$ cat src/rtl/level_sequencer.sv
// -----------------------------------------------------------------------------
// level_sequencer
//   Game-flow controller sitting downstream of the per-level modules. It
//   watches win/lose from the active level, pauses for HOLD_CYCLES between
//   levels, advances the level index or spends a life, and holds the active
//   level in reset (level_reset_n=0) whenever the game is not in S_PLAY.
//
// Optional feature macro: LEVEL_SEQ_SKIP_EN
//   When defined, adds input skip_button. A rising edge while playing acts
//   exactly like a win (debug aid). When undefined the port does not exist.
//
// Ports
//   vga_clock      in   pixel clock, all state on posedge
//   reset          in   asynchronous, active-low
//   start_button   in   active-high level, rising edge detected here
//   win / lose     in   level-sensitive results from the active level
//   skip_button    in   (LEVEL_SEQ_SKIP_EN only) debug skip, edge detected
//   level_reset_n  out  0 = hold active level in reset (registered)
//   level_index    out  current level
//   lives          out  remaining lives
//   game_state     out  encoded FSM state for HUD/LEDs
//   game_won       out  high in S_WON
//   game_over      out  high in S_OVER
// -----------------------------------------------------------------------------
module level_sequencer #(
  parameter int NUM_LEVELS  = 4,
  parameter int START_LIVES = 3,
  parameter int HOLD_CYCLES = 25_000_000
) (
  input  logic                                                  vga_clock,
  input  logic                                                  reset,
  input  logic                                                  start_button,
  input  logic                                                  win,
  input  logic                                                  lose,
`ifdef LEVEL_SEQ_SKIP_EN
  input  logic                                                  skip_button,
`endif
  output logic                                                  level_reset_n,
  output logic [((NUM_LEVELS > 1) ? $clog2(NUM_LEVELS) : 1)-1:0] level_index,
  output logic [2:0]                                            lives,
  output logic [2:0]                                            game_state,
  output logic                                                  game_won,
  output logic                                                  game_over
);

  localparam int IDX_W = (NUM_LEVELS > 1) ? $clog2(NUM_LEVELS) : 1;
  localparam int CNT_W = (HOLD_CYCLES > 1) ? $clog2(HOLD_CYCLES) : 1;

  localparam logic [IDX_W-1:0] LAST_IDX   = IDX_W'(NUM_LEVELS - 1);
  localparam logic [CNT_W-1:0] CNT_LAST   = CNT_W'(HOLD_CYCLES - 1);
  localparam logic [2:0]       LIVES_INIT = 3'(START_LIVES);

  typedef enum logic [2:0] {
    S_IDLE      = 3'd0,
    S_PLAY      = 3'd1,
    S_WIN_HOLD  = 3'd2,
    S_LOSE_HOLD = 3'd3,
    S_WON       = 3'd4,
    S_OVER      = 3'd5
  } state_t;

  state_t           r_state;
  logic             r_start_q;
  logic [IDX_W-1:0] r_idx;
  logic [2:0]       r_lives;
  logic [CNT_W-1:0] r_cnt;
  logic             r_level_reset_n;
  logic             r_game_won;
  logic             r_game_over;

  state_t           w_state_nxt;
  logic [IDX_W-1:0] w_idx_nxt;
  logic [2:0]       w_lives_nxt;
  logic [CNT_W-1:0] w_cnt_nxt;
  logic             w_start_edge;
  logic             w_advance;

  assign w_start_edge = start_button & ~r_start_q;

`ifdef LEVEL_SEQ_SKIP_EN
  logic r_skip_q;
  logic w_skip_edge;

  assign w_skip_edge = skip_button & ~r_skip_q;
  assign w_advance   = win | w_skip_edge;

  always_ff @(posedge vga_clock or negedge reset) begin
    if (!reset) r_skip_q <= 1'b0;
    else        r_skip_q <= skip_button;
  end
`else
  assign w_advance = win;
`endif

  // Next-state logic. The hold counter only runs in the hold states and is
  // cleared on the exit cycle, so each pause is exactly HOLD_CYCLES long.
  always_comb begin
    w_state_nxt = r_state;
    w_idx_nxt   = r_idx;
    w_lives_nxt = r_lives;
    w_cnt_nxt   = r_cnt;
    case (r_state)
      S_IDLE, S_WON, S_OVER: begin
        if (w_start_edge) begin
          w_state_nxt = S_PLAY;
          w_idx_nxt   = '0;
          w_lives_nxt = LIVES_INIT;
          w_cnt_nxt   = '0;
        end
      end
      S_PLAY: begin
        // win takes priority over lose so a simultaneous pair costs no life
        if (w_advance) begin
          w_state_nxt = S_WIN_HOLD;
          w_cnt_nxt   = '0;
        end else if (lose) begin
          w_state_nxt = S_LOSE_HOLD;
          w_cnt_nxt   = '0;
          if (r_lives != 3'd0) w_lives_nxt = r_lives - 3'd1;
        end
      end
      S_WIN_HOLD: begin
        if (r_cnt == CNT_LAST) begin
          w_cnt_nxt = '0;
          if (r_idx == LAST_IDX) begin
            w_state_nxt = S_WON;
          end else begin
            w_idx_nxt   = r_idx + IDX_W'(1);
            w_state_nxt = S_PLAY;
          end
        end else begin
          w_cnt_nxt = r_cnt + CNT_W'(1);
        end
      end
      S_LOSE_HOLD: begin
        if (r_cnt == CNT_LAST) begin
          w_cnt_nxt   = '0;
          w_state_nxt = (r_lives == 3'd0) ? S_OVER : S_PLAY;
        end else begin
          w_cnt_nxt = r_cnt + CNT_W'(1);
        end
      end
      default: begin
        w_state_nxt = S_IDLE;
        w_cnt_nxt   = '0;
      end
    endcase
  end

  // Outputs are registered from the next state so they line up exactly with
  // r_state and are glitch-free toward the level modules.
  always_ff @(posedge vga_clock or negedge reset) begin
    if (!reset) begin
      r_state         <= S_IDLE;
      r_start_q       <= 1'b0;
      r_idx           <= '0;
      r_lives         <= LIVES_INIT;
      r_cnt           <= '0;
      r_level_reset_n <= 1'b0;
      r_game_won      <= 1'b0;
      r_game_over     <= 1'b0;
    end else begin
      r_state         <= w_state_nxt;
      r_start_q       <= start_button;
      r_idx           <= w_idx_nxt;
      r_lives         <= w_lives_nxt;
      r_cnt           <= w_cnt_nxt;
      r_level_reset_n <= (w_state_nxt == S_PLAY);
      r_game_won      <= (w_state_nxt == S_WON);
      r_game_over     <= (w_state_nxt == S_OVER);
    end
  end

  assign level_reset_n = r_level_reset_n;
  assign level_index   = r_idx;
  assign lives         = r_lives;
  assign game_state    = r_state;
  assign game_won      = r_game_won;
  assign game_over     = r_game_over;

endmodule
$ cat config.mk
export PLATFORM = ihp-sg13g2
export DESIGN_NAME = level_sequencer
export DESIGN_NICKNAME = d
export VERILOG_FILES = /design/src/rtl/level_sequencer.sv
export SDC_FILE = /design/constraint.sdc
export NUM_CORES = 1
export LEC_CHECK = 0
export ABC_AREA = 1
export BUFFER_PORTS_ARGS = -buffer_cell sg13g2_buf_2
export CORE_ASPECT_RATIO = 1.1
export CORE_MARGIN = 17
export CORE_UTILIZATION = 45
export DETAILED_ROUTE_END_ITERATION = 6
export PLACE_DENSITY = 0.66
export SLEW_MARGIN = 20
export SYNTH_ARGS = -nofsm -noshare
export SYNTH_HDL_FRONTEND = slang
export SYNTH_SLANG_ARGS = --single-unit
$ cat constraint.sdc
create_clock -name vga_clock -period 1.35 [get_ports vga_clock]
set_clock_uncertainty 0.1 [all_clocks]
set_input_delay 0.27 -clock vga_clock [delete_from_list [all_inputs] [get_ports vga_clock]]
set_output_delay 0.27 -clock vga_clock [all_outputs]
set_load 0.05 [all_outputs]
Word-level counts from Yosys, hierarchy flattened
Index checks and enable logic that the tools add are counted.
{ "classes": {"order_cmp": 0, "add_sub_neg": 3, "n_shift": 0, "n_eq_ne": 17, "mux": 22, "n_bitwise": 2, "n_div": 0, "n_reduce_logical": 10, "multipliers": 0} }
{ "op_table": {"columns": ["op", "n"], "rows": [
  ["two-way mux 25 bit", 4],
  ["one-hot mux 25 bit (3 select lines)", 1],
  ["two-way mux 3 bit", 11],
  ["adder 25 x 1 -> 25 bit, second input constant", 1],
  ["== test 25 bit, second input constant", 1],
  ["== test 3 bit, second input constant", 4],
  ["!= test 2 bit, second input constant", 6],
  ["one-hot mux 3 bit (4 select lines)", 1],
  ["== test 3 x 1 -> 1 bit, second input constant", 2],
  ["== test 3 x 2 -> 1 bit, second input constant", 2],
  ["logical NOT 3 bit", 2],
  ["two-way mux 2 bit", 3],
  ["one-hot mux 3 bit (2 select lines)", 1],
  ["AND reduction 5 bit", 1],
  ["one-hot mux 2 bit (2 select lines)", 1],
  ["AND reduction 4 bit", 1],
  ["nonzero test 2 bit", 2],
  ["!= test 3 bit, second input constant", 1],
  ["nonzero test 3 bit", 1],
  ["OR reduction 3 bit", 1],
  ["subtractor 3 x 1 -> 3 bit, second input constant", 1],
  ["adder 2 x 1 -> 2 bit, second input constant", 1],
  ["== test 2 bit, second input constant", 1],
  ["AND reduction 2 bit", 1],
  ["3 further kinds", 3]
]} }
{ "word_totals": {"input_bits": 5, "wordCells": 62, "rom_bits": 0, "output_inout_bits": 11, "mem_bits_rw": 0, "n_memories": 0, "latch_bits": 0, "regBits": 37} }

Logic depth before layout (Yosys ltp)
Gate-level depths: netlist (run 1).
{ "logic_depth": {"depth_word": 5, "mapped_depth": 11, "mapped_depth_nobuf": 11} }

Worst setup path after synthesis (run 1)
No wires, ideal clock.
{ "synth_timing": {"path_kind": "reg-to-reg", "startpoint": "reg r_state[2] (netlist: game_state[2])", "endpoint": "reg r_cnt[24]", "path_stages_with_launch": 12, "slack_ns": -0.079, "t_required_ns": 1.131, "synth_period_minus_slack_ns": 1.429, "setup_ns": 0.119, "path_buffers": 0, "t_arrival_ns": 1.210, "cell_sequence": "dfrbpq_1 inv_1 nand2_1 nor2_1 nand2_1 nand2_2 nor3_2 nand3_1 nor2b_2 nand2_2 nand2b_2 nor2b_2"} }
{ "synth_via": {"elab_chain_len": 4} }
{ "synth_rtl": {"columns": ["element", "line_no", "rtl"], "rows": [
  ["from (decl)", "62", "state_t r_state;"],
  ["from (signal assigned)", "163", "r_state <= w_state_nxt;"],
  ["== test 3 bit or logical NOT 3 bit (tied branches)", "102", "case (r_state)"],
  ["OR reduction 3 bit", "102", null],
  ["!= test 2 bit (no source line)", null, null],
  ["AND reduction 2 bit (no source line)", null, null],
  ["to (signal assigned)", "167", "r_cnt <= w_cnt_nxt;"],
  ["to (decl)", "66", "logic [CNT_W-1:0] r_cnt;"]
]} }
Parallel ways exist; a longest one is shown, timed or not.
A chain may end at the register's enable or synchronous reset.

Worst setup path after layout (run 1)
{ "layout_timing": {"startpoint": "reg r_cnt[1]", "endpoint": "reg r_cnt[14]"} }
{ "layout_via": {"elab_chain_len": 3} }
{ "layout_rtl": {"columns": ["element", "line_no"], "rows": [
  ["adder 25 x 1 -> 25 bit or == test 25 bit (tied branches)", null],
  ["two-way mux 25 bit (*)", "123, 136"],
  ["one-hot mux 25 bit (3 select lines) (*)", "102"]
]} }
Every way passes the cells marked *; elsewhere a longest branch is shown, timed or not.

==> key figures, run 1 <==
STA
  • Max Slew Vio Count: 0
  • Final min period: 1.37 ns
  • Max frequency: 729 MHz
  • Final Hold Fails: 0
  • # setup viols final: 4
  • Slew HR: 90.4%
  • Final Cycle Share: 102%
  • Max-fanout violation count: 0
  • Final worst setup slack: -0.0225 ns
  • Least-Margin Pin Slew: 0.241 ns
  • RSZ-0062 raised after global routing: yes
  • Final hold slack: 0.0367 ns

Detailed routing
  • Post-DR vias/cell: 5.44
  • Metal4 Routed Length: 166 um
  • Routed Metal2 length: 3160 um
  • DR pass1 iterations: 4
  • Iteration-0 DRC Markers: 59
  • Drt wl/cell: 18.9 um
  • DRT antenna net count: 0
  • Metal3 WL: 2350 um
  • Post-route DRC violation count: 0
  • Routed Wire Length: 5680 um
  • Vias: 1631

CTS
  • Clock Latency Late Sink: 0.23 ns
  • CTS tree: done
  • Worst-path clk slew: 0.04 ns
  • Hold_buf cts: 0
  • CTS Sinks: 37
  • Max Root-Sink Buffers: 2
  • Num CTS Buffers: 9
  • CTS root buf: buf_4
  • Htree depth: 3

Critical path
  • Critical path peak fanout: 5
  • Crit path required time: 1.35 ns
  • Setup crit start kind: register
  • CP most frequent cell: nand2_2
  • Worst reg2reg path depth: 12
  • Worst R2R End: r_cnt[14]
  • Crit path kind: register to register
  • R2r setup slk: -0.02 ns
  • CP max stage cell: dfrbpq_1
  • Worst R2R Start: r_cnt[1]
  • Worst Path Arrival: 1.38 ns
  • Worst path cell trace: nand3_1 > nor2_2 > buf_1 > inv_2 > nor3_2 > nand2_2 > buf_2 > nand2_2 > nand2_2 > buf_8 > nand2_2 > a22oi_1
  • Critical Path Sink Type: register
  • CP max stage delay: 0.19 ns

Synth
  • Syn Inst Count: 224
  • Synth warnings: 1
  • Mapped Nets: 229
  • Synth area leader: dfrbpq_1
  • Synth top area share: 54.4%
  • Distinct cell type count after synthesis: 22
  • Most frequent cell after synthesis: inv_1
  • Cell area after synthesis: 3330 sq um
  • Count of state elements after synthesis: 37
  • Sequential area share after synthesis: 54.4%
  • Synth top area cells: dfrbpq_1 (54%), nor2_1 (7.4%), nand2_1 (6.8%), inv_1 (6.4%), a21oi_1 (4.4%)
  • Synth Area per Inst: 14.9 sq um
  • Ys flop type: dfrbpq_1
  • Commonest cells post-synth: inv_1 (39), dfrbpq_1 (37), nor2_1 (34)

Finish
  • Antenna diode count: 0
  • Share of layout cells above drive strength 1: 26.0%
  • Area delta synth->final: 25.0%
  • Nets: 300
  • Finished Core Util: 58.7%
  • Fillers: 388
  • Fin cells: 300

Die
  • Initial Utilization: 47.0%
  • Die Span Y: 124 um
  • Die W: 116 um
  • Tap cells: 0
  • Ports: 16
  • Die area: 14400 sq um
  • Core Rows: 23
  • Core ar.: 7090 sq um

GRT
  • Largest net degree at the start of global routing: 9
  • Grt total ovfl: 0
  • Vias in the first global route: 1569
  • First-pass GRT wire length: 8740 um
  • Initial antenna violation count: 0
  • Total track usage: 5.53%

Power and ir drop
  • Switching Fraction: 14.2%
  • Switching pwr: 0.284 mW
  • PD cells: 480 nW/um^2
  • Logic pwr share: 1.8%
  • Leakage power: 206 nW
  • VDD IR-drop max: 6.44 mV
  • Sequential share of power: 71.1%
  • Post-layout power: 2.00 mW
  • Pint: 1.72 mW
  • Power share of the clock group: 27.1%

Placed design
  • Hpwl dp: 4260 um
  • Place WS: -0.0603 ns
  • Placer Congestion: 0.468
  • PortBufs: 15
  • Post-Place Cells: 272

Min path
  • Worst hold path cell count: 1
  • Min-delay worst type: input pin to register
  • Worst Hold End: r_start_q
  • Hold Startpoint: start_button

Run status
  • Failing checks: negative setup slack
  • Status: finished with violations

Run
  • Max Cap Viol: 0
[final cells by class]
| class | count | area, sq um | area share [%] |
|---|---|---|---|
| Clock buffer | 13 | 160 | 3.83 |
| Timing Repair Buffer | 60 | 528 | 12.7 |
| Inverter | 40 | 236 | 5.66 |
| Multi-Input combinational cell | 147 | 1410 | 33.8 |
| Clock inverter | 3 | 16.3 | 0.392 |
| Sequential cell | 37 | 1820 | 43.6 |
[layout by cell type, fill, tap and decap left out, drive strengths merged]
cell type / instances
nand2: 33
nand2b: 4
nor2b: 6
o21ai: 10
inv: 43
nor3: 14
nand3b: 3
nand3: 12
and3: 1
buf: 73
nand4: 6
a21oi: 16
nor2: 36
a221oi: 1
and2: 2
a22oi: 3
dfrbpq: 37
[per-stage QoR]
stage | TNS (ns) | area, sq um
6_report | -0.0752 | 4160
3_3_place_gp | 0 | 3720
4_1_cts | -0.00203 | 3920
2_1_floorplan | 0 | 3330
5_1_grt | -1.57 | 4160
3_5_place_dp | -0.158 | 3720
[how the worst max path moves through the flow]
stage,from,end,slack [ns],cells past startpoint
2_1_floorplan,game_state[1],level_index[0],0.006,10
4_1_cts,r_cnt[2],r_cnt[24],-0.002,10
3_3_place_gp,start_button,r_cnt[24],0.02,10
3_5_place_dp,r_cnt[2],r_cnt[24],-0.06,9
6_report,r_cnt[1],r_cnt[14],-0.02,12
5_1_grt,r_cnt[1],level_reset_n,-0.12,11
[worst max-delay path: cells and delay by family (launching register included)]
| family | cells | cell delay, ns |
|---|---|---|
| AND/OR/NAND/NOR | 7 | 0.59 |
| buffers and inverters | 4 | 0.32 |
| flip-flops | 1 | 0.19 |
| AO/OA/AOI/OAI | 1 | 0.06 |
[sequential cells by signal (all words and copies together), names as in the netlist]
name and flops:
r_cnt 25, game_state 3, lives 3, level_index 2, game_over 1, game_won 1
level_reset_n 1, r_start_q 1
[repair_timing]
| item | CTS | global route |
|---|---|---|
| setup buffers | 2 | 10 |
| gates cloned | 0 | 0 |
| endpoints found under the setup margin | 8 | 22 |
| resized for setup | 1 | 39 |
| pin swaps | 3 | 15 |
[logic make-up (layout without fill, tap and decap cells)]
group	after synthesis	in the layout	synth area share [%]
simple gates	117	117	30.5
buf+inv	40	116	6.59
flops	37	37	54.4
compound gates	30	30	8.49
[layer usage]
layer | up-vias | part of all wire (%) | global-route usage, %
Metal5 | - | 0 | 0
Metal4 | 0 | 2.9 | 0
Metal3 | 32 | 41 | 8.38
Metal2 | 691 | 56 | 14.6
Metal1 | 908 | - | -
[power groups by stage]
stage          clock, mW  combinational, mW  sequential, mW
6_report           0.541             0.0359            1.42
3_5_place_dp           0             0.0367            1.44
3_3_place_gp           0             0.0358            1.44
5_1_grt            0.607             0.0396            1.42
4_1_cts            0.560             0.0365            1.42
2_1_floorplan          0             0.0112            1.44
(Power assumes the default switching activity.)
==> run 2: changes to the inputs <==
- BUFFER_PORTS_ARGS: -buffer_cell sg13g2_buf_2 -> default
- CTS_CLUSTER_SIZE: default -> 8
- DONT_BUFFER_PORTS: default -> 1
- PLACE_DENSITY: 0.66 -> 0.63
==> run 2 against run 1 <==
Compared with the run above: the flow still finishes with violations (negative setup slack); sequential power about the same; utilization down 3.0 points; worst setup slack got worse by 0.028 ns; clock power increased by 1%; non-clock buffer count down 14; total power is 0.68% lower; global-route usage hardly changed; clock-buffer cell count unchanged; first-iteration DRC count is 5.1% lower; sequential cell count is the same; critical path type unchanged; largest cell class unchanged.
==> key figures, run 2 (synthesis results as in run 1) <==
Run status
  • Status: finished with violations
  • Failing checks: negative setup slack

Placed design
  • Post-DP Area: 3550 sq um (-4.7%)
  • Place WS: -0.0497 ns (+0.0105 ns)
  • PortBufs: 0 (-15)
  • Hpwl dp: 3980 um (-6.6%)
  • Placer Congestion: 0.474 (+1.2%)

CTS
  • Worst-path clk slew: 0.04 ns (about the same)
  • Num CTS Buffers: 9 (unchanged)
  • CTS Sinks: 37 (unchanged)
  • CTS root buf: buf_4
  • CTS tree: done
  • Max Root-Sink Buffers: 2 (unchanged)
  • Htree depth: 3 (unchanged)
  • Clock Latency Late Sink: 0.22 ns (about the same)

Critical path
  • Cell family with most CP delay: simple AND/OR/NAND/NOR gates
  • Critical Path Sink Type: register
  • Crit path kind: register to register
  • CP Buf/Inv Count: 1 (-3)
  • Setup crit start kind: register
  • CP Launch Point: r_cnt[1]
  • CP Depth: 10 (-2)
  • Crit path required time: 1.36 ns (about the same)
  • Critical path peak fanout: 3 (-2)
  • Worst path cell trace: nand3_1 > nor2_2 > nand3_1 > buf_4 > nor3_2 > nand3_1 > nor2b_2 > nand2_2 > nand2b_2 > nor2b_2
  • Worst Path Arrival: 1.41 ns (+0.03 ns)
  • Worst reg2reg path depth: 10 (-2)
  • CP max stage delay: 0.19 ns (about the same)
  • CP most frequent cell: nand3_1
  • CP max stage cell: dfrbpq_1
  • Worst R2R Start: r_cnt[1]

STA
  • # setup viols final: 4 (unchanged)
  • Final worst setup slack: -0.0504 ns (-0.0279 ns)
  • Max-fanout violation count: 0 (unchanged)
  • Final Hold Fails: 0 (unchanged)
  • Final min period: 1.40 ns (+0.0279 ns)
  • RSZ-0062 raised after global routing: yes
  • Max Slew Vio Count: 0 (unchanged)
  • Slew HR: 89.3% (-1.1 points)
  • Final Cycle Share: 104% (+2.1 points)
  • Max frequency: 714 MHz (-2.0%)
  • Least-Margin Pin Slew: 0.267 ns (+0.0265 ns)

Detailed routing
  • Post-DR vias/cell: 5.59 (+2.8%)
  • DR pass1 iterations: 4 (unchanged)
  • Iteration-0 DRC Markers: 56 (-5.1%)
  • Drt wl/cell: 19.6 um (+3.6%)
  • Post-route DRC violation count: 0 (unchanged)
  • Vias: 1598 (-2.0%)
  • Routed Wire Length: 5610 um (-1.3%)
  • DRT antenna net count: 0 (unchanged)

Die
  • Initial Utilization: 47.0% (unchanged)
  • Tap cells: 0 (unchanged)
  • Core Rows: 23 (unchanged)
  • Die area: 14400 sq um (unchanged)
  • Ports: 16 (unchanged)
  • Core ar.: 7090 sq um (unchanged)
  • Die W: 116 um (unchanged)
  • Die Span Y: 124 um (unchanged)

GRT
  • Total track usage: 5.48% (-0.049 points)
  • Initial antenna violation count: 0 (unchanged)
  • Vias in the first global route: 1540 (-1.8%)
  • Largest net degree at the start of global routing: 38 (+29)
  • Grt total ovfl: 0 (unchanged)
  • First-pass GRT wire length: 8660 um (-0.90%)

Run
  • Max Cap Viol: 0 (unchanged)

Finish
  • Largest register FFs: 25 (unchanged)
  • Area delta synth->final: 18.6%
  • Top reg by flops: r_cnt
  • Most frequent cells in the layout: buf_1 (43), inv_1 (39), dfrbpq_1 (32), nor2_1 (28), nand2_1 (25)
  • Commonest non-fill, non-tap cell in the layout: buf_1
  • Design area: 3950 sq um (-5.1%)
  • Share of layout cells above drive strength 1: 17.8% (-8.2 points)
  • Antenna diode count: 0 (unchanged)
  • Fillers: 415 (+7.0%)
  • Nets: 286 (-4.7%)

Min path
  • Min-delay worst type: input pin to async pin

Power and ir drop
  • Leakage power: 212 nW (+2.9%)
  • VDD IR-drop max: 4.95 mV (-23%)
  • PD cells: 503 nW/um^2 (+4.7%)
-- run 2: per-stage QoR --
step | hold WS, ns | instances | TNS (ns) | utilization (%) | power [mW]
global placement | 0.191 | 253 | 0 | 50.0 | 1.45
detailed placement | 0.200 | 253 | -0.0499 | 50.0 | 1.45
finish | 0.0431 | 286 | -0.0634 | 55.7 | 1.99
CTS | 0.0507 | 271 | -0.00182 | 53.0 | 1.99
global route | 0.0273 | 286 | -0.792 | 55.7 | 2.05
floorplan | 0.173 | 224 | 0 | - | 1.45
-- run 2: power by group --
part	internal, mW	total [mW]	switching (mW)
clock	0.284	0.547	0.263
combinational	0.00501	0.0142	0.00913
sequential	1.42	1.43	0.00111
total	1.71	1.99	0.273
-- run 2: area by class of cell --
class / instances / area, sq um / share of cell area, %
Sequential cell: 37 / 1820 / 46.1
Timing Repair Buffer: 46 / 359 / 9.10
Inverter: 40 / 225 / 5.70
Clock inverter: 3 / 16.3 / 0.413
Clock buffer: 13 / 160 / 4.04
Multi-Input combinational cell: 147 / 1370 / 34.6
-- run 2: final timing paths --
check	endpoint	slack (ns)
min in group vga_clock	lives[0]	0.12
worst max-delay path	r_cnt[24]	-0.05
worst min-delay path	r_cnt[19]	0.04
max in group asynchronous	level_index[1]	1.08
worst min register to register	r_cnt[21]	0.21
worst max register to register	r_cnt[24]	-0.05
-- run 2: per-layer routing --
metal	track usage [%]	wire [um]	up-vias
Metal1	-	-	870
Metal2	14.0	3060	706
Metal3	8.64	2440	22
Metal4	0	106	0
Metal5	0	0	-
-- run 2: repair_timing --
action	CTS	global route
endpoints found under the setup margin	5	29
cloned	0	0
setup buffers	1	15
hold buffers	1	0
pin swaps	1	13
hold endpoints to repair	1	0
resized for setup	1	24
==> run 3: changes to the inputs <==
- PLACE_DENSITY: 0.63 -> default
- PLACE_DENSITY_LB_ADDON: default -> 0.25
==> run 3 against run 2 <==
Compared with the run above: the flow now finishes without violations; worst setup slack improved by 0.064 ns; die area did not move; sequential power barely moved; critical path depth did not move; critical endpoint unchanged; largest power group unchanged.
==> key figures, run 3 (synthesis results as in run 1) <==
Finish
  • Design area: 3960 sq um (+0.14%)
  • Nets: 285 (-0.35%)
  • Largest register FFs: 25 (unchanged)
  • Commonest non-fill, non-tap cell in the layout: buf_1
  • Finished Core Util: 55.8% (+0.077 points)
  • Most frequent cells in the layout: buf_1 (43), inv_1 (37), dfrbpq_1 (33), nor2_1 (30), nand2_1 (21)
  • Fin cells: 285 (-0.35%)
  • Antenna diode count: 0 (unchanged)
  • Area delta synth->final: 18.7%
  • Share of layout cells above drive strength 1: 18.9% (+1.1 points)
  • Top reg by flops: r_cnt

Critical path
  • Worst Path Arrival: 1.34 ns (-0.07 ns)
  • Worst R2R Start: r_cnt[11]
  • CP Launch Point: r_cnt[11]
  • Crit path required time: 1.35 ns (about the same)
  • Crit path kind: register to register
  • Setup crit start kind: register
  • Worst reg2reg path depth: 10 (unchanged)
  • Critical Path Sink Type: register
  • Critical path peak fanout: 5 (+2)

Die
  • Ports: 16 (unchanged)
  • Die W: 116 um (unchanged)
  • Initial Utilization: 47.0% (unchanged)
  • Core Rows: 23 (unchanged)
  • Core ar.: 7090 sq um (unchanged)
  • Die area: 14400 sq um (unchanged)
  • Tap cells: 0 (unchanged)
  • Die Span Y: 124 um (unchanged)

STA
  • Setup TNS Final: 0 ns (+0.0634 ns)
  • Max-fanout violation count: 0 (unchanged)
  • Final Cycle Share: 99.0% (-4.7 points)
  • RSZ-0062 raised after global routing: yes
  • Final min period: 1.34 ns (-0.0637 ns)
  • Max Slew Vio Count: 0 (unchanged)
  • Final Hold Fails: 0 (unchanged)
  • Least-Margin Pin Slew: 0.262 ns (-0.00571 ns)
  • # setup viols final: 0 (-4)
  • Max frequency: 748 MHz (+4.8%)
  • Slew HR: 89.6% (+0.23 points)

Power and ir drop
  • Sequential share of power: 71.8% (about the same)
  • Switching Fraction: 13.7% (-0.038 points)
  • PD cells: 502 nW/um^2 (-0.26%)
  • VDD IR-drop max: 5.09 mV (+3.0%)
  • Leakage power: 213 nW (+0.31%)
  • Post-layout power: 1.98 mW (-0.12%)
  • Switching pwr: 0.272 mW (-0.40%)
  • Power share of the clock group: 27.5% (about the same)
  • Logic pwr share: 0.7% (about the same)
  • Pint: 1.71 mW (about the same)

Detailed routing
  • Vias: 1587 (-0.69%)
  • Iteration-0 DRC Markers: 64 (+14%)
  • DR pass1 iterations: 4 (unchanged)
  • Post-route DRC violation count: 0 (unchanged)
  • Drt wl/cell: 19.5 um (-0.53%)
  • Post-DR vias/cell: 5.57 (-0.34%)
  • DRT antenna net count: 0 (unchanged)
  • Routed Wire Length: 5560 um (-0.87%)

CTS
  • Max Root-Sink Buffers: 2 (unchanged)
  • Num CTS Buffers: 9 (unchanged)
  • CTS Sinks: 37 (unchanged)
  • Clock Latency Late Sink: 0.22 ns (about the same)
  • CTS root buf: buf_4
  • Htree depth: 3 (unchanged)
  • Worst-path clk slew: 0.04 ns (about the same)
  • CTS tree: done

Placed design
  • Placer Congestion: 0.471 (-0.68%)
  • Post-Place Cells: 252 (-0.40%)
  • Hpwl dp: 3880 um (-2.7%)
  • PortBufs: 0 (unchanged)
  • Post-DP Area: 3540 sq um (-0.20%)

Run
  • Max Cap Viol: 0 (unchanged)

Min path
  • Min-delay worst type: input pin to async pin

GRT
  • Total track usage: 5.49% (+0.0071 points)
  • Vias in the first global route: 1603 (+4.1%)
  • Initial antenna violation count: 0 (unchanged)
  • Largest net degree at the start of global routing: 38 (unchanged)
  • First-pass GRT wire length: 8880 um (+2.6%)
  • Grt total ovfl: 0 (unchanged)

Run status
  • Status: complete, no violations
==> run 3: cell types whose count changed in the layout (fill, tap and decap cells not counted), moves of 2 or more <==
| cell | change |
|---|---|
| nor2_1 | +2 |
| nand2_1 | -4 |
| inv_2 | +2 |
| nor2_2 | -2 |
| inv_1 | -2 |
| nand2_2 | +4 |
==> run 3: per-layer routing <==
layer	wire [um]	track usage, %	vias to the layer above
Metal1	-	-	874
Metal2	2880	13.6	680
Metal3	2450	8.96	33
Metal4	226	0	0
Metal5	0	0	-
==> run 3: through the flow <==
| step | worst slack [ns] | hold WS (ns) |
|---|---|---|
| after floorplan | 0.00628 | 0.173 |
| after CTS | 0.00500 | 0.0458 |
| after detailed placement | -0.0555 | 0.197 |
| after global placement | 0.0247 | 0.200 |
| after global routing | -0.140 | 0.0254 |
| final | 0.0133 | 0.0483 |
==> run 3: power by group through the flow <==
stage	Combinational, mW	Clock [mW]	Sequential, mW
floorplan	0.0112	0	1.44
global placement	0.0126	0	1.44
detailed placement	0.0128	0	1.44
CTS	0.0144	0.563	1.42
global route	0.0157	0.612	1.42
finish	0.0146	0.546	1.42
==> run 3: critical path, cell delays in order (launching register included) <==
cell and delay, ns:
dfrbpq_1 0.24, nand2_1 0.08, nor3_2 0.07, nand3_1 0.09
buf_4 0.10, nor3_2 0.10, nand3_1 0.15, nor2b_2 0.10
nand2_2 0.08, nand2b_2 0.03, nor2b_2 0.09
==> run 3: cell type report <==
| cell class | instances | area [sq um] |
|---|---|---|
| fillers | 410 | 3140 |
| flip-flops and latches | 37 | 1820 |
| multi-input cells | 147 | 1380 |
| repair buffers | 45 | 350 |
| inverters | 40 | 229 |
| clock buffers | 13 | 160 |
| clock inverters | 3 | 16.3 |
==> run 3: timing repair <==
item / in CTS / in global routing
gates resized for setup: 1 / 28
pin swaps: 1 / 10
setup buffers: 1 / 15
cloned: 0 / 0
endpoints found under the hold margin: 1 / 0
hold buffers: 1 / 0
endpoints found under the setup margin: 7 / 24
==> run 3: final timing paths <==
| kind | end | slack (ns) |
|---|---|---|
| hold / removal | r_cnt[20] | 0.05 |
| hold reg to reg | r_cnt[21] | 0.21 |
| max in group asynchronous | r_cnt[5] | 1.07 |
| setup reg to reg | r_cnt[24] | 0.01 |
| min in group vga_clock | lives[0] | 0.12 |
| setup / recovery | r_cnt[24] | 0.01 |
